This design was run with modified .lib files in place of the original ASAP7 PDK's. Gate delays, capacitances and power were changed (see the excerpt below), so these are not the results of the original ASAP7. The PDK's .lef, .gds and wire RC files are unchanged.

<file path="src/rtl/seg_scan_capture.sv">
// seg_scan_capture: receive-side monitor for the multiplexed 7-segment bus.
// The display scan is registered once, each digit slot is decoded back to
// BCD, and complete HH:MM:SS frames are published with a one-cycle strobe.
// Malformed or stalled scans are reported as frame errors.
//
// Optional feature macro: SEG_CAPTURE_CONFIRM_EN
//   defined   -> a frame is published only when it equals the previous
//                completely assembled frame (two identical scans in a row)
//   undefined -> every complete frame is published
//
// Ports:
//   clk, rst     clock; asynchronous active-high reset
//   seg_com      digit select, active-low (slot 0 = MSB)
//   seg_data     segment pattern {a,b,c,d,e,f,g,dp}, active-high
//   time_bcd     {h_ten,h_one,m_ten,m_one,s_ten,s_one} of the last published frame
//   frame_valid  one-cycle pulse, time_bcd updated on this cycle
//   frame_err    one-cycle pulse on an aborted or corrupt frame
//   range_err    level, last published frame holds an impossible time
//   frame_cnt    published frames (wraps)
//   err_cnt      frame_err pulses (saturates)
module seg_scan_capture #(
    parameter int TIMEOUT_CYC = 16,
    parameter int CNT_W       = 8
) (
    input  logic             clk,
    input  logic             rst,
    input  logic [7:0]       seg_com,
    input  logic [7:0]       seg_data,
    output logic [23:0]      time_bcd,
    output logic             frame_valid,
    output logic             frame_err,
    output logic             range_err,
    output logic [CNT_W-1:0] frame_cnt,
    output logic [CNT_W-1:0] err_cnt
);
    localparam logic [0:0] IDLE    = 1'b0;
    localparam logic [0:0] COLLECT = 1'b1;
    localparam int         TMR_W   = $clog2(TIMEOUT_CYC + 1);

    typedef struct packed {
        logic       blank;
        logic       bad_com;
        logic [2:0] slot;
        logic       bad_seg;
        logic [3:0] digit;
    } sample_t;

    logic [7:0]       com_q, data_q;
    sample_t          smp;
    logic [0:0]       state;
    logic [2:0]       exp_slot, last_slot;
    logic [TMR_W-1:0] timer, timer_inc;
    logic [3:0]       dig [0:4];
    logic [23:0]      frame;
    logic             start0, advance, tick, abort, complete, publish, frame_rng;
    logic             unused_dp;

    assign unused_dp = data_q[0];

    // Slot and digit decode of the registered bus sample.
    always_comb begin
        smp = '0;
        case (com_q)
            8'h7F:   smp.slot = 3'd0;
            8'hBF:   smp.slot = 3'd1;
            8'hDF:   smp.slot = 3'd2;
            8'hEF:   smp.slot = 3'd3;
            8'hF7:   smp.slot = 3'd4;
            8'hFB:   smp.slot = 3'd5;
            8'hFF:   smp.blank = 1'b1;
            default: smp.bad_com = 1'b1;
        endcase
        case (data_q[7:1])
            7'b1111110: smp.digit = 4'd0;
            7'b0110000: smp.digit = 4'd1;
            7'b1101101: smp.digit = 4'd2;
            7'b1111001: smp.digit = 4'd3;
            7'b0110011: smp.digit = 4'd4;
            7'b1011011: smp.digit = 4'd5;
            7'b1011111: smp.digit = 4'd6;
            7'b1110000: smp.digit = 4'd7;
            7'b1111111: smp.digit = 4'd8;
            7'b1111011: smp.digit = 4'd9;
            default:    smp.bad_seg = 1'b1;
        endcase
    end

    assign start0    = !smp.blank && !smp.bad_com && !smp.bad_seg && (smp.slot == 3'd0);
    assign last_slot = exp_slot - 3'd1;
    assign timer_inc = timer + 1'b1;

    // Classify the sample while collecting. Blank cycles and accepted repeats
    // of the last slot both count toward the inter-slot timeout.
    always_comb begin
        advance = 1'b0;
        tick    = 1'b0;
        abort   = 1'b0;
        if (state == COLLECT) begin
            if (smp.bad_com)
                abort = 1'b1;
            else if (smp.blank)
                tick = 1'b1;
            else if (smp.bad_seg)
                abort = 1'b1;
            else if (smp.slot == exp_slot)
                advance = 1'b1;
            else if (smp.slot == last_slot && smp.digit == dig[last_slot])
                tick = 1'b1;
            else
                abort = 1'b1;
            if (tick && timer_inc == TMR_W'(TIMEOUT_CYC))
                abort = 1'b1;
        end
    end

    // Slot 5 comes straight from the current sample; slots 0-4 are latched.
    assign frame    = {dig[0], dig[1], dig[2], dig[3], dig[4], smp.digit};
    assign complete = advance && (smp.slot == 3'd5);
    assign frame_rng = (frame[23:20] > 4'd2) ||
                       (frame[23:20] == 4'd2 && frame[19:16] > 4'd3) ||
                       (frame[15:12] > 4'd5) || (frame[7:4] > 4'd5);

`ifdef SEG_CAPTURE_CONFIRM_EN
    logic [23:0] cand;
    logic        cand_vld;

    // Every complete frame becomes the candidate for the next comparison.
    always_ff @(posedge clk or posedge rst) begin
        if (rst) begin
            cand     <= '0;
            cand_vld <= 1'b0;
        end else if (complete) begin
            cand     <= frame;
            cand_vld <= 1'b1;
        end
    end

    assign publish = complete && cand_vld && (cand == frame);
`else
    assign publish = complete;
`endif

    always_ff @(posedge clk or posedge rst) begin
        if (rst) begin
            com_q       <= 8'hFF;
            data_q      <= '0;
            state       <= IDLE;
            exp_slot    <= '0;
            timer       <= '0;
            for (int i = 0; i < 5; i++) dig[i] <= '0;
            time_bcd    <= '0;
            frame_valid <= 1'b0;
            frame_err   <= 1'b0;
            range_err   <= 1'b0;
            frame_cnt   <= '0;
            err_cnt     <= '0;
        end else begin
            com_q       <= seg_com;
            data_q      <= seg_data;
            frame_valid <= 1'b0;
            frame_err   <= 1'b0;
            case (state)
                IDLE: begin
                    if (start0) begin
                        dig[0]   <= smp.digit;
                        exp_slot <= 3'd1;
                        timer    <= '0;
                        state    <= COLLECT;
                    end
                end
                COLLECT: begin
                    if (abort) begin
                        frame_err <= 1'b1;
                        if (err_cnt != '1) err_cnt <= err_cnt + 1'b1;
                        // A valid slot 0 that kills a frame also opens the next one.
                        if (start0) begin
                            dig[0]   <= smp.digit;
                            exp_slot <= 3'd1;
                            timer    <= '0;
                        end else begin
                            state <= IDLE;
                        end
                    end else if (advance) begin
                        timer <= '0;
                        if (smp.slot == 3'd5) begin
                            state <= IDLE;
                        end else begin
                            dig[smp.slot] <= smp.digit;
                            exp_slot      <= exp_slot + 3'd1;
                        end
                    end else if (tick) begin
                        timer <= timer_inc;
                    end
                end
                default: state <= IDLE;
            endcase
            if (publish) begin
                time_bcd    <= frame;
                frame_valid <= 1'b1;
                frame_cnt   <= frame_cnt + 1'b1;
                range_err   <= frame_rng;
            end
        end
    end
endmodule

</file>
<file path="config.mk">
export PLATFORM = asap7
export DESIGN_NAME = seg_scan_capture
export DESIGN_NICKNAME = d
export VERILOG_FILES = /design/src/rtl/seg_scan_capture.sv
export SDC_FILE = /design/constraint.sdc
export NUM_CORES = 1
export LEC_CHECK = 0
export BC_NLDM_LIB_FILES = /design/modified/asap7sc7p5t_AO_RVT_FF_nldm_211120.lib /design/modified/asap7sc7p5t_INVBUF_RVT_FF_nldm_220122.lib /design/modified/asap7sc7p5t_OA_RVT_FF_nldm_211120.lib /design/modified/asap7sc7p5t_SIMPLE_RVT_FF_nldm_211120.lib /design/modified/asap7sc7p5t_SEQ_RVT_FF_nldm_220123.lib
export BUFFER_PORTS_ARGS = -buffer_cell BUFx4_ASAP7_75t_R
export CORE_MARGIN = 1
export CORE_UTILIZATION = 55
export CORNER = BC
export CTS_CLUSTER_DIAMETER = 20
export DETAILED_ROUTE_END_ITERATION = 12
export PLACE_DENSITY = 0.78
export SLEW_MARGIN = 20
export SYNTH_ARGS = -nofsm -noshare
export SYNTH_HDL_FRONTEND = slang
export SYNTH_SLANG_ARGS = --single-unit
</file>
<file path="constraint.sdc">
# times in ps, capacitances in fF
create_clock -name clk -period 500 [get_ports clk]
set_input_delay 100 -clock clk [delete_from_list [all_inputs] [get_ports clk]]
set_output_delay 100 -clock clk [all_outputs]
set_load 1 [all_outputs]
</file>
<file path="asap7_excerpts/config.mk">
# From asap7/config.mk (excerpt)
# The design's config.mk overrides what is set with ?=.
export DONT_USE_CELLS          = *x1p*_ASAP7* *xp*_ASAP7*
export DONT_USE_CELLS          += SDF* ICG*
export IO_PLACER_H             ?= M4
export IO_PLACER_V             ?= M5
export PLACE_DENSITY ?= 0.60
export MIN_ROUTING_LAYER       ?= M2
export MIN_CLK_ROUTING_LAYER   ?= M4
export MAX_ROUTING_LAYER       ?= M7
</file>
<file path="asap7_excerpts/tech.lef">
# From asap7/lef/asap7_tech_1x_201209.lef (excerpt)
LAYER M1
  TYPE ROUTING ;
  DIRECTION VERTICAL ;
  PITCH 0.036 ;
  WIDTH 0.018 ;
END M1
LAYER M2
  TYPE ROUTING ;
  DIRECTION HORIZONTAL ;
  WIDTH 0.018 ;
  PITCH 0.045 0.036 ;
END M2
LAYER M3
  TYPE ROUTING ;
  DIRECTION VERTICAL ;
  PITCH 0.036 ;
  WIDTH 0.018 ;
END M3
LAYER M4
  TYPE ROUTING ;
  DIRECTION HORIZONTAL ;
  PITCH 0.048 ;
  WIDTH 0.024 ;
END M4
LAYER M5
  TYPE ROUTING ;
  DIRECTION VERTICAL ;
  PITCH 0.048 ;
  WIDTH 0.024 ;
END M5
LAYER M6
  TYPE ROUTING ;
  DIRECTION HORIZONTAL ;
  PITCH 0.064 ;
  WIDTH 0.032 ;
END M6
LAYER M7
  TYPE ROUTING ;
  DIRECTION VERTICAL ;
  PITCH 0.064 ;
  WIDTH 0.032 ;
  TYPE ROUTING ;
  DIRECTION VERTICAL ;
END M7
# From asap7/lef/asap7sc7p5t_28_R_1x_220121a.lef (excerpt)
SITE asap7sc7p5t
  CLASS CORE ;
  SIZE 0.054 BY 0.270 ;
END asap7sc7p5t
</file>
<file path="asap7_excerpts/setRC.tcl">
# From asap7/setRC.tcl (excerpt)
# Resistance in kohm and capacitance in fF, per um of wire. Final timing uses extracted values instead.
set_layer_rc -layer M2 -resistance 4.62311E-02 -capacitance 1.84542E-01
set_layer_rc -layer M3 -resistance 3.63251E-02 -capacitance 1.53955E-01
set_layer_rc -layer M4 -resistance 2.03083E-02 -capacitance 1.89434E-01
set_layer_rc -layer M5 -resistance 1.93005E-02 -capacitance 1.71593E-01
set_layer_rc -layer M6 -resistance 1.18619E-02 -capacitance 1.76146E-01
set_layer_rc -layer M7 -resistance 1.25311E-02 -capacitance 1.47030E-01
set_wire_rc -signal -resistance 3.23151E-02 -capacitance 1.73323E-01
set_wire_rc -clock -resistance 5.13971E-02 -capacitance 1.44549E-01
</file>
<file path="asap7_excerpts/modified/cells.lib">
/* Modified .lib (not the original ASAP7 values) */
/* Excerpt of the modified library that the flow read. It holds, for a selection of cell families,
   the type with the most total area after synthesis (run 1). Some cells of the worst setup path
   after layout (run 1) are included. Some of that path's arcs have their delay table, with only the
   index points near the path's slews and loads. Of an arc's conditions, only those that set its
   delay on the path are kept. Further tables are examples, with their first few index points only.
   Units and nominal conditions, the same in each file, are given once. Other cells, attributes and
   tables are omitted. */
/* /design/modified/asap7sc7p5t_AO_RVT_FF_nldm_211120.lib (modified) */
library (asap7sc7p5t_AO_RVT_FF_nldm_211120) {
  delay_model : table_lookup;
  capacitive_load_unit (1,ff);
  leakage_power_unit : "1pW";
  time_unit : "1ps";
  voltage_unit : "1V";
  input_threshold_pct_fall : 50;
  input_threshold_pct_rise : 50;
  nom_voltage : 0.77;
  output_threshold_pct_fall : 50;
  output_threshold_pct_rise : 50;
  slew_lower_threshold_pct_fall : 10;
  slew_lower_threshold_pct_rise : 10;
  slew_upper_threshold_pct_fall : 90;
  slew_upper_threshold_pct_rise : 90;
  lu_table_template (delay_template_7x7_x1) {
    variable_1 : input_net_transition;
    variable_2 : total_output_net_capacitance;
  }
  cell (AO21x1_ASAP7_75t_R) {
    area : 0.08748;
    leakage_power () {
      value : 150.088;
    }
    pin (Y) {
      direction : output;
      function : "(A1 * A2) + (B)";
      max_capacitance : 46.08;
      timing () {
        related_pin : "A1";
        timing_sense : positive_unate;
        timing_type : combinational;
        cell_rise (delay_template_7x7_x1) {
          index_1 ("5, 10, 20");
          index_2 ("0.72, 1.44, 2.88");
          values ( \
            "12.5516, 14.8671, 19.0145", \
            "13.4453, 15.7646, 19.9065", \
            "14.925, 17.2868, 21.4727" \
          );
        }
      }
    }
    pin (A1) {
      direction : input;
      capacitance : 0.477406;
    }
    pin (A2) {
      direction : input;
      capacitance : 0.488313;
    }
    pin (B) {
      direction : input;
      capacitance : 0.488537;
    }
  }
}
/* /design/modified/asap7sc7p5t_INVBUF_RVT_FF_nldm_220122.lib (modified) */
library (asap7sc7p5t_INVBUF_RVT_FF_nldm_211120) {
  lu_table_template (delay_template_7x7_x1) {
    variable_1 : input_net_transition;
    variable_2 : total_output_net_capacitance;
  }
  cell (BUFx2_ASAP7_75t_R) {
    area : 0.0729;
    leakage_power () {
      value : 121.77;
    }
    pin (Y) {
      direction : output;
      function : "A";
      max_capacitance : 92.16;
      timing () {
        related_pin : "A";
        timing_sense : positive_unate;
        timing_type : combinational;
        cell_rise (delay_template_7x7_x1) {
          index_1 ("5, 10, 20");
          index_2 ("1.44, 2.88");
          values ( \
            "12.7047, 14.9943", \
            "14.2312, 16.5151", \
            "16.9366, 19.2062" \
          );
        }
      }
    }
    pin (A) {
      direction : input;
      capacitance : 0.542419;
    }
  }
  cell (INVx1_ASAP7_75t_R) {
    area : 0.04374;
    leakage_power () {
      value : 56.426;
    }
    pin (Y) {
      direction : output;
      function : "!A";
      max_capacitance : 46.08;
      timing () {
        related_pin : "A";
        timing_sense : negative_unate;
        timing_type : combinational;
        cell_rise (delay_template_7x7_x1) {
          index_1 ("5, 10");
          index_2 ("0.72, 1.44");
          values ( \
            "4.68473, 6.46604", \
            "6.01789, 7.98289" \
          );
        }
      }
    }
    pin (A) {
      direction : input;
      capacitance : 0.69739;
    }
  }
}
/* /design/modified/asap7sc7p5t_OA_RVT_FF_nldm_211120.lib (modified) */
library (asap7sc7p5t_OA_RVT_FF_nldm_211120) {
  lu_table_template (delay_template_7x7_x1) {
    variable_1 : input_net_transition;
    variable_2 : total_output_net_capacitance;
  }
  power_lut_template (power_template_7x7_x1) {
    variable_1 : input_transition_time;
    variable_2 : total_output_net_capacitance;
  }
  cell (OA21x2_ASAP7_75t_R) {
    area : 0.10206;
    leakage_power () {
      value : 142.072;
    }
    pin (Y) {
      direction : output;
      function : "(A1 * B) + (A2 * B)";
      max_capacitance : 92.16;
      timing () {
        related_pin : "B";
        timing_sense : positive_unate;
        timing_type : combinational;
        when : "(A1 * !A2)";
        cell_rise (delay_template_7x7_x1) {
          index_1 ("20, 40");
          index_2 ("1.44, 2.88");
          values ( \
            "30.2906, 34.3637", \
            "34.7408, 38.9202" \
          );
        }
      }
      internal_power () {
        related_pin : "B";
        when : "(!A1 * A2)";
        rise_power (power_template_7x7_x1) {
          index_1 ("5, 10");
          index_2 ("1.44, 2.88, 5.76");
          values ( \
            "0.168036, 0.175812, 0.184478", \
            "0.16347, 0.17073, 0.179856" \
          );
        }
      }
    }
    pin (A1) {
      direction : input;
      capacitance : 0.494686;
    }
    pin (A2) {
      direction : input;
      capacitance : 0.518792;
    }
    pin (B) {
      direction : input;
      capacitance : 0.509057;
    }
  }
}
/* /design/modified/asap7sc7p5t_SIMPLE_RVT_FF_nldm_211120.lib (modified) */
library (asap7sc7p5t_SIMPLE_RVT_FF_nldm_250407) {
  lu_table_template (delay_template_7x7) {
    variable_1 : input_net_transition;
    variable_2 : total_output_net_capacitance;
  }
  power_lut_template (power_template_7x7) {
    variable_1 : input_transition_time;
    variable_2 : total_output_net_capacitance;
  }
  cell (AND3x1_ASAP7_75t_R) {
    area : 0.08748;
    cell_leakage_power : 137.347;
    leakage_power () {
      value : 137.347;
    }
    pin (Y) {
      direction : output;
      function : "(A * B * C)";
      max_capacitance : 46.08;
      timing () {
        related_pin : "A";
        timing_sense : positive_unate;
        timing_type : combinational;
        cell_rise (delay_template_7x7) {
          index_1 ("5, 10");
          index_2 ("0.72, 1.44");
          values ( \
            "17.9585, 20.8772", \
            "19.3902, 22.2927" \
          );
        }
      }
    }
    pin (A) {
      direction : input;
      capacitance : 0.672922;
    }
    pin (B) {
      direction : input;
      capacitance : 0.63082;
    }
    pin (C) {
      direction : input;
      capacitance : 0.66478;
    }
  }
  cell (NAND2x1_ASAP7_75t_R) {
    area : 0.08748;
    cell_leakage_power : 125.599;
    leakage_power () {
      value : 125.599;
    }
    pin (Y) {
      direction : output;
      function : "(!A) + (!B)";
      max_capacitance : 46.08;
      internal_power () {
        related_pin : "B";
        rise_power (power_template_7x7) {
          index_1 ("5, 10, 20");
          index_2 ("0.72, 1.44");
          values ( \
            "0.168345, 0.184055", \
            "0.15354, 0.167171", \
            "0.148307, 0.156461" \
          );
        }
      }
    }
    pin (A) {
      direction : input;
      capacitance : 0.895553;
    }
    pin (B) {
      direction : input;
      capacitance : 0.896856;
    }
  }
  cell (NAND3x1_ASAP7_75t_R) {
    area : 0.16038;
    pin (Y) {
      direction : output;
      function : "(!A) + (!B) + (!C)";
      max_capacitance : 46.08;
      timing () {
        related_pin : "C";
        timing_sense : negative_unate;
        timing_type : combinational;
        cell_rise (delay_template_7x7) {
          index_1 ("10, 20, 40");
          index_2 ("1.44, 2.88");
          values ( \
            "19.0716, 24.3059", \
            "23.5568, 28.8045", \
            "31.4151, 37.6186" \
          );
        }
      }
    }
    pin (A) {
      direction : input;
      capacitance : 1.17916;
    }
    pin (B) {
      direction : input;
      capacitance : 1.14703;
    }
    pin (C) {
      direction : input;
      capacitance : 1.10673;
    }
  }
  cell (NOR2x1_ASAP7_75t_R) {
    area : 0.08748;
    cell_leakage_power : 62.8459;
    leakage_power () {
      value : 62.8459;
    }
    pin (Y) {
      direction : output;
      function : "(!A * !B)";
      max_capacitance : 46.08;
      timing () {
        related_pin : "A";
        timing_sense : negative_unate;
        timing_type : combinational;
        cell_rise (delay_template_7x7) {
          index_1 ("5, 10, 20");
          index_2 ("0.72, 1.44");
          values ( \
            "8.71783, 11.145", \
            "10.2837, 12.7884", \
            "12.3011, 15.2874" \
          );
        }
      }
    }
    pin (A) {
      direction : input;
      capacitance : 0.91513;
    }
    pin (B) {
      direction : input;
      capacitance : 0.92752;
    }
  }
  cell (OR3x1_ASAP7_75t_R) {
    area : 0.08748;
    cell_leakage_power : 129.596;
    leakage_power () {
      value : 129.596;
    }
    pin (Y) {
      direction : output;
      function : "(A) + (B) + (C)";
      max_capacitance : 46.08;
    }
    pin (A) {
      direction : input;
      capacitance : 0.673306;
    }
    pin (B) {
      direction : input;
      capacitance : 0.631583;
    }
    pin (C) {
      direction : input;
      capacitance : 0.665656;
    }
  }
  cell (OR4x1_ASAP7_75t_R) {
    area : 0.10206;
    pin (Y) {
      direction : output;
      function : "(A) + (B) + (C) + (D)";
      max_capacitance : 46.08;
      timing () {
        related_pin : "B";
        timing_sense : positive_unate;
        timing_type : combinational;
        cell_fall (delay_template_7x7) {
          index_1 ("40, 80");
          index_2 ("1.44, 2.88, 5.76");
          values ( \
            "42.7431, 48.8066, 59.0114", \
            "50.5405, 56.7555, 67.1674" \
          );
        }
      }
    }
    pin (A) {
      direction : input;
      capacitance : 0.676638;
    }
    pin (B) {
      direction : input;
      capacitance : 0.632054;
    }
    pin (C) {
      direction : input;
      capacitance : 0.630704;
    }
    pin (D) {
      direction : input;
      capacitance : 0.649356;
    }
  }
  cell (TIEHIx1_ASAP7_75t_R) {
    area : 0.04374;
    cell_leakage_power : 1.7124;
    leakage_power () {
      value : 1.7124;
    }
    pin (H) {
      direction : output;
      function : "1";
    }
  }
  cell (XNOR2x2_ASAP7_75t_R) {
    area : 0.16038;
    cell_leakage_power : 321.079;
    leakage_power () {
      value : 321.079;
    }
    pin (Y) {
      direction : output;
      function : "(A * B) + (!A * !B)";
      max_capacitance : 92.16;
      timing () {
        related_pin : "B";
        timing_sense : negative_unate;
        timing_type : combinational;
        when : "!A";
        cell_fall (delay_template_7x7) {
          index_1 ("20, 40");
          index_2 ("1.44, 2.88, 5.76");
          values ( \
            "25.1801, 27.5378, 31.4144", \
            "27.5851, 29.9212, 33.7645" \
          );
        }
      }
    }
    pin (A) {
      direction : input;
      capacitance : 1.11471;
    }
    pin (B) {
      direction : input;
      capacitance : 1.04477;
    }
  }
}
/* /design/modified/asap7sc7p5t_SEQ_RVT_FF_nldm_220123.lib (modified) */
library (asap7sc7p5t_SEQ_RVT_FF_nldm_220123) {
  lu_table_template (delay_template_7x7) {
    variable_1 : input_net_transition;
    variable_2 : total_output_net_capacitance;
  }
  power_lut_template (passive_power_template_7x1) {
    variable_1 : input_transition_time;
  }
  cell (DFFASRHQNx1_ASAP7_75t_R) {
    area : 0.37908;
    leakage_power () {
      value : 228.805;
    }
    pin (QN) {
      direction : output;
      function : "IQN";
      max_capacitance : 46.08;
      timing () {
        related_pin : "CLK";
        timing_sense : non_unate;
        timing_type : rising_edge;
        cell_fall (delay_template_7x7) {
          index_1 ("10, 20");
          index_2 ("2.88, 5.76");
          values ( \
            "63.7487, 76.4609", \
            "67.4508, 80.1636" \
          );
        }
      }
    }
    pin (CLK) {
      direction : input;
      capacitance : 0.407553;
      internal_power () {
        when : "(!D * !RESETN * !SETN * !QN)";
        rise_power (passive_power_template_7x1) {
          index_1 ("5, 10");
          values ( \
            "0.26091, 0.257135" \
          );
        }
      }
    }
    pin (D) {
      direction : input;
      capacitance : 0.504977;
    }
    pin (RESETN) {
      direction : input;
      capacitance : 0.650356;
    }
    pin (SETN) {
      direction : input;
      capacitance : 0.943213;
    }
    ff (IQN,IQNN) {
      clear : "!SETN";
      clocked_on : "CLK";
      next_state : "!D";
      preset : "!RESETN";
    }
  }
}
</file>
# results with the modified .lib
Yosys cells after proc, flatten, opt, wreduce, memory -nomap -nowiden

Index checks and enable logic that the tools add are counted.

Register bits after elaboration: 88
Input bits: 18
Word-level logic and storage cells: 129

Add/subtract/negate cells: 5
$lt $le $gt $ge: 7
Eq/ne operators: 27
Multiplexer cells: 51
Bitwise operators: 5
Reduce and logical (&&, ||, !) cells: 18

Operators by type and width:

| cell                                                           | number |
|---|---|
| equality test 7 bit (second input constant)                    | 8 |
| equality test 8 bit (second input constant)                    | 6 |
| 2-to-1 mux 20 bit                                              | 2 |
| one-hot mux 4 bit (9 select lines)                             | 1 |
| 2-to-1 mux 1 bit                                               | 27 |
| bitwise mux 20 bit                                             | 1 |
| 2-to-1 mux 4 bit                                               | 5 |
| 2-to-1 mux 5 bit                                               | 4 |
| adder 8 x 1 -> 8 bit (second input constant)                   | 2 |
| one-hot mux 3 bit (5 select lines)                             | 1 |
| equality test 7 x 6 -> 1 bit (second input constant)           | 2 |
| binary-select mux 4 bit (select 3 bit)                         | 1 |
| demux 4 bit (select 3 bit)                                     | 1 |
| 2-to-1 mux 3 bit                                               | 4 |
| one-hot mux 5 bit (2 select lines)                             | 1 |
| OR reduction 10 bit                                            | 1 |
| equality test 8 x 7 -> 1 bit (second input constant)           | 1 |
| greater-or-equal comparator 4 bit (second input constant)      | 2 |
| greater-than comparator 4 x 2 -> 1 bit (second input constant) | 2 |
| greater-than comparator 4 x 3 -> 1 bit (second input constant) | 2 |
| logical AND 1 bit                                              | 8 |
| inequality test 8 bit (second input constant)                  | 1 |
| inverter 3 -> 4 bit                                            | 2 |
| one-hot mux 4 bit (2 select lines)                             | 1 |
| 22 further kinds                                               | 27 |

Logic depth before layout (Yosys ltp)

Gate-level depths: netlist (run 1).

Depth in word-level cells: 18
Depth in mapped cells: 12

Least setup slack after synthesis (run 1)

No wires, ideal clock.

Kind: register to register
Start: register com_q[4]
End: register dig[13] (netlist bit)
Data arrival time: 420.2 ps
Required time: 480.1 ps
Slack: 59.9 ps
Stages on the path, launching flop included: 12
Path buffers: 2
Cells stage by stage: DFFASRHQNx1 OR4x1 OR5x1 BUFx3 NAND3x1 XNOR2x2 OR5x1 OR3x1 OR2x2 BUFx2 NAND2x1 OA21x2

Cells in the longest elaborated chain, start to end: 15

RTL lines:

| element                            | line | RTL |
|---|---|---|
| start: declaration                 | 48   | `logic [7:0] com_q, data_q;` |
| start signal: assignment           | 158  | `com_q <= seg_com;` |
| equality test 8 bit                | 63   | `case (com_q)` |
| one-hot mux 3 bit (5 select lines) | 63   |  |
| equality test 3 bit                | 107  | `else if (smp.slot == last_slot && smp.digit == dig[last_slot])` |
| logical AND 1 bit                  | 107  |  |
| 2-to-1 mux 1 bit                   | 107  |  |
| 2-to-1 mux 1 bit                   | 105  | `else if (smp.slot == exp_slot)` |
| 2-to-1 mux 1 bit                   | 103  | `else if (smp.bad_seg)` |
| 2-to-1 mux 1 bit                   | 101  | `else if (smp.blank)` |
| 2-to-1 mux 1 bit                   | 99   | `if (smp.bad_com)` |
| 2-to-1 mux 1 bit                   | 98   | `if (state == COLLECT) begin` |
| logical AND 1 bit                  | 111  | `if (tick && timer_inc == TMR_W'(TIMEOUT_CYC))` |
| 2-to-1 mux 1 bit                   | 111  |  |
| 2-to-1 mux 1 bit                   | 98   |  |
| inverter 1 bit (no line)           | n/a  |  |
| AND reduction 4 bit (no line)      | n/a  |  |
| end signal: indexed assignment     | 188  | `dig[smp.slot] <= smp.digit;` |
| end: declaration                   | 53   | `logic [3:0] dig [0:4];` |

Several ways; a longest one is shown, not always the timed one. The select of a mux whose other input is x is not followed.
A chain may end at the register's enable or synchronous reset.

Worst setup path after layout (run 1)

Start: register com_q[4]
End: register dig[10] (netlist bit)

Same word-level chain as after synthesis.

Use of the excerpt's cells after synthesis (run 1)

Cells by type:

| cell type        | number | total area (um^2) |
|---|---|---|
| DFFASRHQNx1      | 87     | 32.980 |
| OA21x2           | 46     | 4.695 |
| NAND2x1          | 43     | 3.762 |
| INVx1            | 80     | 3.499 |
| XNOR2x2          | 20     | 3.208 |
| OR3x1            | 19     | 1.662 |
| OR4x1            | 14     | 1.429 |
| NOR2x1           | 13     | 1.137 |
| AO21x1           | 12     | 1.050 |
| BUFx2            | 14     | 1.021 |
| AND3x1           | 10     | 0.875 |
| NAND3x1          | 3      | 0.481 |
| TIEHIx1          | 1      | 0.044 |
| other types (22) | 84     | 9.769 |
| total            | 446    | 65.610 |

Worst setup path after layout (run 1), arc by arc

Extracted parasitics: loads include the wires, and delays are computed at the effective capacitance, not at the whole load.

Kind: register to register
Clock arrival at the launching flip-flop: 45.5 ps

Arcs:

| cell type   | timing arc | edges        | wire delay to the input (ps) | slew at the input (ps) | fanout | load (fF) | cell delay (ps) | output arrival (ps) |
|---|---|---|---|---|---|---|---|---|
| DFFASRHQNx1 | CLK -> QN  | rise -> fall | 0.0                          | 15.8                   | 5      | 4.07      | 70.9            | 116.4 |
| OR4x1       | B -> Y     | fall -> fall | 0.5                          | 45.0                   | 6      | 4.91      | 56.5            | 173.5 |
| OR5x1       | E -> Y     | fall -> fall | 0.8                          | 41.8                   | 2      | 1.85      | 52.0            | 226.2 |
| NAND3x1     | C -> Y     | fall -> rise | 0.2                          | 23.0                   | 3      | 2.68      | 29.3            | 255.7 |
| XNOR2x2     | B -> Y     | rise -> fall | 0.2                          | 36.0                   | 4      | 2.74      | 29.1            | 285.1 |
| OR5x1       | D -> Y     | fall -> fall | 0.2                          | 12.3                   | 7      | 5.98      | 62.8            | 348.1 |
| OR2x2       | B -> Y     | fall -> fall | 0.8                          | 49.4                   | 7      | 6.26      | 43.3            | 392.1 |
| OR3x2       | C -> Y     | fall -> fall | 0.7                          | 28.3                   | 8      | 7.28      | 47.7            | 440.5 |
| NAND2x1     | B -> Y     | fall -> rise | 1.3                          | 33.7                   | 1      | 0.60      | 15.4            | 457.2 |
| OA21x2      | B -> Y     | rise -> rise | 0.0                          | 21.2                   | 1      | 0.73      | 28.5            | 485.8 |

Data arrival time: 485.8 ps
Required time: 528.2 ps
Slack: 42.4 ps

# results with the modified .lib
==> metrics.txt, run 1 <==
pre-CTS setup slack 47.9 ps; CP Capture Type flop; postcts setup bufs 0; worst clock skew 3.35 ps; total track usage 0.0860; H-Tree Depth 3; Hold Path Stages 1; Yosys warning count 1; Post-CTS Resized 0; Clock Latency Late Sink 46 ps; P_leak 0.0640 uW; first-pass GRT wire length 1.88 mm; register area share after synthesis 0.503; gpl congestion 0.573; final setup fails 0; Cells after Synth 446; ant diodes 0; final WL 1.11 mm; Synth Register Bits 87; post-route ant nets 0; clock slew at the register clock pins of the worst setup and hold paths 17 ps; Detailed Routing Iterations Pass 1 4; routed len/inst approximately 1.6 um; Max VDD drop between 1.5 and 2 mV; Max Root-Sink Buffers 2; Worst Reg2Reg Path Length in Cells 9; root buf cell BUFx4; Arr. time, crit path 486 ps; leading area contributor after synthesis DFFASRHQNx1; Core ar. 117 sq um; 1st-iter DRT viols 109; CP startpoint kind flop; FFs w/ async S/R, synth 1.00; largest net degree at the start of global routing 51; Rows 40; Initial Util 0.560; Slew @ Worst Pin 148 ps; fin crit share 0.915; hold_buf cts 0; Final TNS setup 0 ps; Mapped Area 65.6 sq um; max_cap viols 0; minimum clock period 458 ps; Area contributors post-synth DFFASRHQNx1 50%, OA21x2 7.2%, NAND2x1 5.7%, INVx1 5.3%, XNOR2x2 4.9%; WP data required 528 ps; Peak Freq 2190 MHz; vias per std cell roughly 6.5; vias in the first global route 4130; CTS tree done; Worst Path Class, Setup flop to flop; Nets 608; Hold Path Class flop to flop; PortBufs 59; Final HPWL DP 853 um; clk sink count 87; worst setup margin 42.4 ps; total power draw 275 uW; Distinct cells, synth 35; Synth top cells by count 87 x DFFASRHQNx1, 80 x INVx1, 46 x OA21x2, 43 x NAND2x1, 20 x XNOR2x2; Die W ~13 um; TritonCTS Buffers 9; PD cells roughly 3500 nW/um^2; crit path max fanout 8; relative slew slack 0.537; RSZ-0062 raised after global routing false; Fillers about 630; Area Overhead vs Synth 19.9%; top_reg_cell synth DFFASRHQNx1; Synth top area share 0.503; status completed; Slew Viols, Final 0; Vias 4377; grt ovf 0; die area between 150 and 200 sq um; Die Y 12.9 um; detailed-route DRC error count 0; share of cells above drive strength 1 0.328; Fin. Hold Viols 0; IO Pins 61; top-count cell post-synth DFFASRHQNx1; Avg Inst Size Synth around 0.15 sq um
-- path summary, 6_finish.rpt --
| path | startpoint | endpoint | slack [ps] |
|---|---|---|---|
| setup / recovery | com_q[4] | dig[10] | 42 |
| min in group asynchronous | rst | range_err | 66 |
| hold reg to reg | range_err | range_err | 49 |
| setup reg to reg | com_q[4] | dig[10] | 42 |
| max in group asynchronous | rst | dig[11] | 323 |
| hold / removal | range_err | range_err | 49 |
-- power breakdown --
| part | leakage, uW | switching [uW] | internal, uW | total, uW |
|---|---|---|---|---|
| clock | 0.00189 | 73.1 | 53.7 | 127 |
| sequential | 0.0107 | 4.52 | 121 | 126 |
| combinational | 0.0514 | 14.8 | 7.93 | 22.8 |
| total | 0.0640 | 92.4 | 183 | 275 |
-- per-layer routing --
layer	global-route usage	part of all wire	wire length [um]	vias to the layer above
M7	0	0	0	-
M6	0	0	0	0
M5	0.0271	0.029	32	0
M4	0.0265	0.078	87	46
M3	0.179	0.52	577	213
M2	0.190	0.37	411	2435
M1	-	-	-	1683
-- sequential cells by signal, indices dropped and copies added, names as in the netlist --
| register | cells |
|---|---|
| com_q | 8 |
| data_q | 7 |
| dig | 20 |
| err_cnt | 8 |
| exp_slot | 3 |
| frame_cnt | 8 |
| frame_err | 1 |
| frame_valid | 1 |
| range_err | 1 |
| state | 1 |
| time_bcd | 24 |
| timer | 5 |
-- placed cells by master (no fill, tap or decap) --
| cell | count |
|---|---|
| INVx1 | 79 |
| AND3x1 | 10 |
| NOR2x2 | 1 |
| OA211x2 | 12 |
| OA21x2 | 46 |
| OR4x2 | 7 |
| OA222x2 | 2 |
| OAI21x1 | 6 |
| BUFx3 | 2 |
| AND5x1 | 2 |
| OR4x1 | 14 |
| NOR2x1 | 13 |
| BUFx8 | 3 |
| OAI22x1 | 2 |
| AO32x1 | 3 |
| OR2x2 | 12 |
| NAND3x1 | 3 |
| BUFx6f | 2 |
| DFFASRHQNx1 | 87 |
| AND4x2 | 1 |
| AND4x1 | 2 |
| NOR3x1 | 1 |
| OR3x1 | 19 |
| AND2x2 | 6 |
| OA22x2 | 3 |
| AO21x1 | 12 |
| TIEHIx1 | 87 |
| INVx2 | 3 |
| OR5x1 | 8 |
| XNOR2x1 | 1 |
| OR3x2 | 3 |
| AOI21x1 | 5 |
| BUFx4 | 68 |
| AOI22x1 | 2 |
| NAND2x1 | 43 |
| XNOR2x2 | 20 |
| XOR2x2 | 3 |
| OR3x4 | 1 |
-- metrics by stage --
step	util	instances	cell area (sq um)	hold slack (ps)
4_1_cts	0.671	674	78.7	49.8
3_5_place_dp	0.656	659	77.0	49.5
2_1_floorplan	-	532	69.4	46.7
5_1_grt	0.671	674	78.7	47.9
6_report	0.671	674	78.7	49.5
3_3_place_gp	0.656	659	77.0	48.8
-- worst max-delay path, stage by stage (launching register included) --
cell         delay, ps
DFFASRHQNx1         71
OR4x1               57
OR5x1               52
NAND3x1             29
XNOR2x2             29
OR5x1               63
OR2x2               43
OR3x2               48
NAND2x1             15
OA21x2              29
-- cells by family (layout without fill, tap and decap cells) --
| logic type | Yosys count | in the layout | share of synthesized area |
|---|---|---|---|
| buf+inv | 95 | 157 | 0.0702 |
| compound gates | 93 | 93 | 0.155 |
| flops | 87 | 87 | 0.503 |
| xor+xnor | 24 | 24 | 0.0589 |
| simple gates | 146 | 146 | 0.213 |
| other cells | 1 | 87 | 0.000667 |
-- final cells by class --
cell class,instances,area (sq um),share of cell area
Multi-Input combinational cell,263,28.0,0.356
Timing Repair Buffer,62,6.34,0.0806
Tie cell,87,3.81,0.0484
Clock buffer,13,1.59,0.0202
Clock inverter,2,0.117,0.00148
Tap cell,80,2.33,0.0297
Sequential cell,87,33.0,0.419
Inverter,80,3.51,0.0447
No activity file was read; power rests on OpenSTA's default activity.
==> run 2: changes to the inputs <==
CORE_UTILIZATION = 50   (was 55)
GPL_ROUTABILITY_DRIVEN = 1   (was not set)
PLACE_DENSITY = 0.72   (was 0.78)
# results with the modified .lib
==> run 2 against run 1 <==
Hold slack better by 0.85 ps. Final area rose by 0.11%. Utilization shrank 6.2 points. Largest power group is now sequential cells. Via count down 0.14%. Clock-buffer cell count is the same. Final cell count up 0.74%. Critical path depth unchanged. Critical path type unchanged.
==> metrics.txt, run 2 (synthesized netlist as in run 1, its figures left out) <==
Rows 42 (+5.0%); post-route ant nets 0 (unchanged); Multi-input gate area 28.0 sq um (unchanged); hold path startpoint range_err; global routing usage on M3 0.169 (-0.00948); grt ovf 0 (unchanged); family with the most delay on the worst path simple AND/OR/NAND/NOR gates; vias in the first global route 4144 (+0.34%); WP data required 529 ps (about the same); crit path max fanout 24 (+16); Critical Path Source com_q[4]; ant diodes 0 (unchanged); H-Tree Depth 3 (unchanged); worst clock skew 3.43 ps (+0.0731 ps); PD cells 3490 nW/um^2 (-0.27%); CP startpoint kind flop; CP most frequent cell OR5x1; Arr. time, crit path 489 ps (+3 ps); Nets 608 (unchanged); CP Capture Type flop; storage element area 33.0 sq um (unchanged); Final TNS setup 0 ps (unchanged); die area 181 sq um (+8.4%); clk sink count 87 (unchanged); Worst R2R Start com_q[4]; CP max stage cell DFFASRHQNx1; Max VDD drop 1.47 mV (-23%); Die W 13.5 um (+4.1%); Worst Path Class, Setup flop to flop; detailed-route DRC error count 0 (unchanged); final setup fails 0 (unchanged); Fillers 700 (+10%); Slew Viols, Final 0 (unchanged); 1st-iter DRT viols 70 (-36%); Slew @ Worst Pin 144 ps (-3.98 ps); Core ar. 129 sq um (+10%); total track usage 0.0829 (-0.00304); Max Root-Sink Buffers 2 (unchanged); Clock Latency Late Sink 47 ps (about the same); Final HPWL DP 869 um (+1.8%); clock slew at the register clock pins of the worst setup and hold paths 17 ps (about the same); RSZ-0062 raised after global routing false; Fin. Hold Viols 0 (unchanged); gpl congestion 0.548 (-4.4%); slowest stage delay, CP 71 ps (about the same); crit path capture time_bcd[14]; hold_buf cts 0 (unchanged); final hold slack 50.3 ps (+0.850 ps); P_leak 0.0640 uW (about the same); routing usage on M4 0.0286 (+0.00217); Reg-to-Reg End time_bcd[14]; first-pass GRT wire length 1.91 mm (+1.6%); Peak Freq 2170 MHz (-0.48%); Initial Util 0.508 (-0.0519); root buf cell BUFx4; vias per std cell 6.44 (-0.87%); TritonCTS Buffers 9 (unchanged); Area Overhead vs Synth 20.0%; minimum clock period 460 ps (+2.21 ps); Vias 4371 (-0.14%); IO Pins 61 (unchanged); final WL 1.15 mm (+4.0%); pre-CTS setup slack 45.1 ps (-2.89 ps); CTS tree done; biggest regs time_bcd x24, dig x20; max_cap viols 0 (unchanged); WP depth 9 (unchanged); Worst Reg2Reg Path Length in Cells 9 (unchanged); max reg flops 24 (unchanged); commonest non-fill, non-tap cells in the layout 87 x DFFASRHQNx1, 87 x TIEHIx1, 79 x INVx1; global-route layer with the greatest usage M2; fin crit share 0.920 (+0.00441); largest net degree at the start of global routing 53 (+3.9%); routed len/inst 1.70 um (+3.2%); Detailed Routing Iterations Pass 1 4 (unchanged); register with the most flip-flops time_bcd; relative slew slack 0.550 (+0.0124); reg2reg setup slack 40 ps (-2 ps); crit path cell chain OR4x1 > OR5x1 > NAND3x1 > XNOR2x2 > OR5x1 > OR2x2 > NOR2x2 > BUFx6f > OA21x2; Post-CTS Resized 0 (unchanged); worst path bufs/invs 1 (+1); Die Y 13.5 um (+4.1%); share of cells above drive strength 1 0.329 (+0.00113); postcts setup bufs 0 (unchanged); M2 GRT Util 0.179 (-0.0112); Hold Path Class flop to flop; status completed; PortBufs 59 (unchanged); worst setup margin 40.2 ps (-2.21 ps)
==> run 2: changes by cell type in the layout (fill, tap and decap cells not counted) <==
cell	previous run	this run
BUFx8	3	1
INVx4	0	1
BUFx6f	2	3
INVx3	0	1
BUFx2	0	1
INVx2	3	2
==> run 2: report_power, final <==
part	switching (uW)	internal (uW)	total [uW]
logic	15.0	7.93	23.0
clock network	77.3	49.0	126
registers	4.54	121	126
total	96.8	178	275
==> run 2: layout make-up <==
cell class,count,share of cell area
flip-flops and latches,87,0.419
multi-input cells,263,0.355
repair buffers,62,0.0805
tie cells,87,0.0483
inverters,80,0.0446
well taps,84,0.0311
clock buffers,13,0.0185
clock inverters,3,0.00278
==> run 2: worst min-delay path by stage <==
stage / end / slack (ps) / depth (start not counted)
CTS: data_q[3] / 49 / 1
detailed placement: frame_cnt[7] / 50 / 2
floorplan: range_err / 47 / 1
finish: range_err / 50 / 1
global placement: frame_cnt[7] / 49 / 2
global route: data_q[3] / 47 / 1
==> run 2: worst register-to-register path, stage by stage (launching register included) <==
cell,delay (ps)
DFFASRHQNx1,71
OR4x1,57
OR5x1,53
NAND3x1,31
XNOR2x2,30
OR5x1,62
OR2x2,43
NOR2x2,32
BUFx6f,30
OA21x2,34
==> run 2: routing by layer <==
layer	up-vias	wire length, um
M1	1684	-
M2	2440	431
M3	204	597
M4	43	83
M5	0	40
M6	0	0
M7	-	0
==> run 2: metrics by stage <==
step                      area (sq um)  power, uW   util  std cells
after floorplan                   69.4        146      -        532
after global placement            77.1        151  0.596        663
after detailed placement          77.1        152  0.596        663
after CTS                         78.7        278  0.609        679
after global routing              78.7        288  0.609        679
final                             78.7        275  0.609        679
==> run 3: changes to the inputs <==
MAX_ROUTING_LAYER = M5   (was not set)
clock period = 535 ps   (was 500 ps; I/O delays follow)
# results with the modified .lib
==> run 3 against run 2 <==
Final area fell by 0.11%. Combinational power shrank 7%. Register-to-register slack lost 7 ps. Maximum frequency decreased by 8.3%. Sequential cell count is the same. Clock-buffer cell count stayed put. Sequential share of layout area is essentially flat. Global-route usage increased by 2.4 points. Hold slack better by 0.095 ps. Critical path type unchanged. Critical endpoint is now range_err. Largest cell class unchanged. Largest power group is now clock.
==> metrics.txt, run 3 (synthesized netlist as in run 1, its figures left out) <==
gpl congestion 0.584 (+6.7%); postcts setup bufs 0 (unchanged); final WL 1.14 mm (-1.5%); crit path max fanout 35 (+46%); CTS tree done; storage element area 33.0 sq um (unchanged); vias in the first global route 4080 (-1.5%); Final TNS setup 0 ps (unchanged); root buf cell BUFx4; Die Y 13.5 um (unchanged); Worst Path Class, Setup flop to flop; detailed-route DRC error count 0 (unchanged); CP max stage cell OA211x2; Slew Viols, Final 0 (unchanged); fin crit share 0.937 (+0.0177); Post-CTS Resized 0 (unchanged); Detailed Routing Iterations Pass 1 4 (unchanged); CP Capture Type flop; grt ovf 0 (unchanged); fin cells 676 (-0.44%); RSZ-0062 raised after global routing false; clk sink count 87 (unchanged); post-route ant nets 0 (unchanged); worst clock skew 3.53 ps (+0.0997 ps); H-Tree Depth 3 (unchanged); hold_buf cts 0 (unchanged); Peak Freq 1990 MHz (-8.3%); Initial Util 0.508 (unchanged); Rows 42 (unchanged); 1st-iter DRT viols 94 (+34%); biggest regs time_bcd x24, dig x20; Worst Reg2Reg Path Length in Cells 9 (unchanged); IO Pins 61 (unchanged); final setup fails 0 (unchanged); Clock Latency Late Sink 47 ps (about the same); clock slew at the register clock pins of the worst setup and hold paths 16 ps (about the same); WHS Endpoint frame_cnt[7]; Max Root-Sink Buffers 2 (unchanged); crit path cell chain OR4x1 > OR5x1 > NAND3x1 > XNOR2x2 > OR5x1 > OR2x2 > NOR2x2 > OA211x2 > AOI21x1; Fin. Hold Viols 0 (unchanged); CP startpoint kind flop; largest net degree at the start of global routing 48 (-9.4%); max_cap viols 0 (unchanged); Critical Path Source com_q[4]; PD cells 3310 nW/um^2 (-5.2%); minimum clock period 501 ps (+41.7 ps); Core ar. 129 sq um (unchanged); register with the most flip-flops time_bcd; Hold Path Class flop to flop; share of cells above drive strength 1 0.326 (-0.00340); fin util 0.609 (-0.000677); Slew @ Worst Pin 126 ps (-17.8 ps); hold path startpoint frame_cnt[7]; die area 181 sq um (unchanged); reg2reg setup slack 34 ps (-7 ps); first-pass GRT wire length 1.90 mm (-0.31%); WL M4 72 um (-13%); final hold slack 50.4 ps (+0.0951 ps); Routed M2 length 445 um (+3.2%); P_leak 0.0638 uW (-0.24%); vias per std cell 6.50 (+1.0%); placed insts 662 (-0.15%); Final HPWL DP 854 um (-1.6%); max reg flops 24 (unchanged); slowest stage delay, CP 92 ps (+21 ps); Multi-input gate area 28.0 sq um (unchanged); routed len/inst 1.68 um (-1.0%); Routed M3 length 575 um (-3.7%); Die W 13.5 um (unchanged); Arr. time, crit path 530 ps (+41 ps); Reg-to-Reg End range_err; Fillers 682 (-2.6%); Max VDD drop 1.32 mV (-10%); commonest non-fill, non-tap cells in the layout 87 x DFFASRHQNx1, 87 x TIEHIx1, 79 x INVx1; relative slew slack 0.605 (+0.0555); Area Overhead vs Synth 19.9%; status completed; Vias 4396 (+0.57%); WP data required 563 ps (+34 ps); Hold Path Stages 2 (+1); Nets 607 (-0.16%); Worst R2R Start com_q[4]; PortBufs 59 (unchanged); TritonCTS Buffers 9 (unchanged); CP most frequent cell OR5x1; ant diodes 0 (unchanged); total track usage 0.107 (+0.0236)
## run 3: how the worst max path moves through the flow
stage	to	slack (ps)	depth (start not counted)
after floorplan	dig[13]	95	11
after global placement	range_err	49	9
after detailed placement	range_err	42	9
after CTS	range_err	39	9
after global routing	range_err	17	9
final	range_err	34	9
## run 3: through the flow
| step | area, sq um | worst slack, ps | total power [uW] |
|---|---|---|---|
| final | 78.7 | 33.5 | 260 |
| after global routing | 78.7 | 17.2 | 273 |
| after CTS | 78.7 | 39.2 | 263 |
| after detailed placement | 76.9 | 42.4 | 142 |
| after global placement | 76.9 | 49.0 | 141 |
| after floorplan | 69.4 | 94.9 | 136 |
## run 3: report_power, final
group	leakage, uW	switching, uW	internal, uW
Combinational	0.0511	13.9	7.40
Clock	0.00199	68.5	52.8
Sequential	0.0107	4.25	113
## run 3: worst max-delay path, delay by kind of cell (launching register included)
kind,cells,cell delay [ps]
flops,1,71
xor+xnor,1,27
simple gates,6,268
compound gates,2,103
## run 3: cell type report
class	count	share of cell area
sequential	87	0.419
clock buffer	13	0.0213
inverter	80	0.0447
tap	84	0.0311
clock inverter	1	0.000741
timing repair buffer	61	0.0788
tie	87	0.0484
multi-input combinational	263	0.356
## run 3: routing by layer
metal / share of wire / up-vias / GRT usage
M1: - / 1680 / -
M2: 0.39 / 2462 / 0.183
M3: 0.51 / 206 / 0.164
M4: 0.063 / 48 / 0.0222
M5: 0.038 / 0 / 0.0325
M6: 0 / 0 / -
M7: 0 / - / -
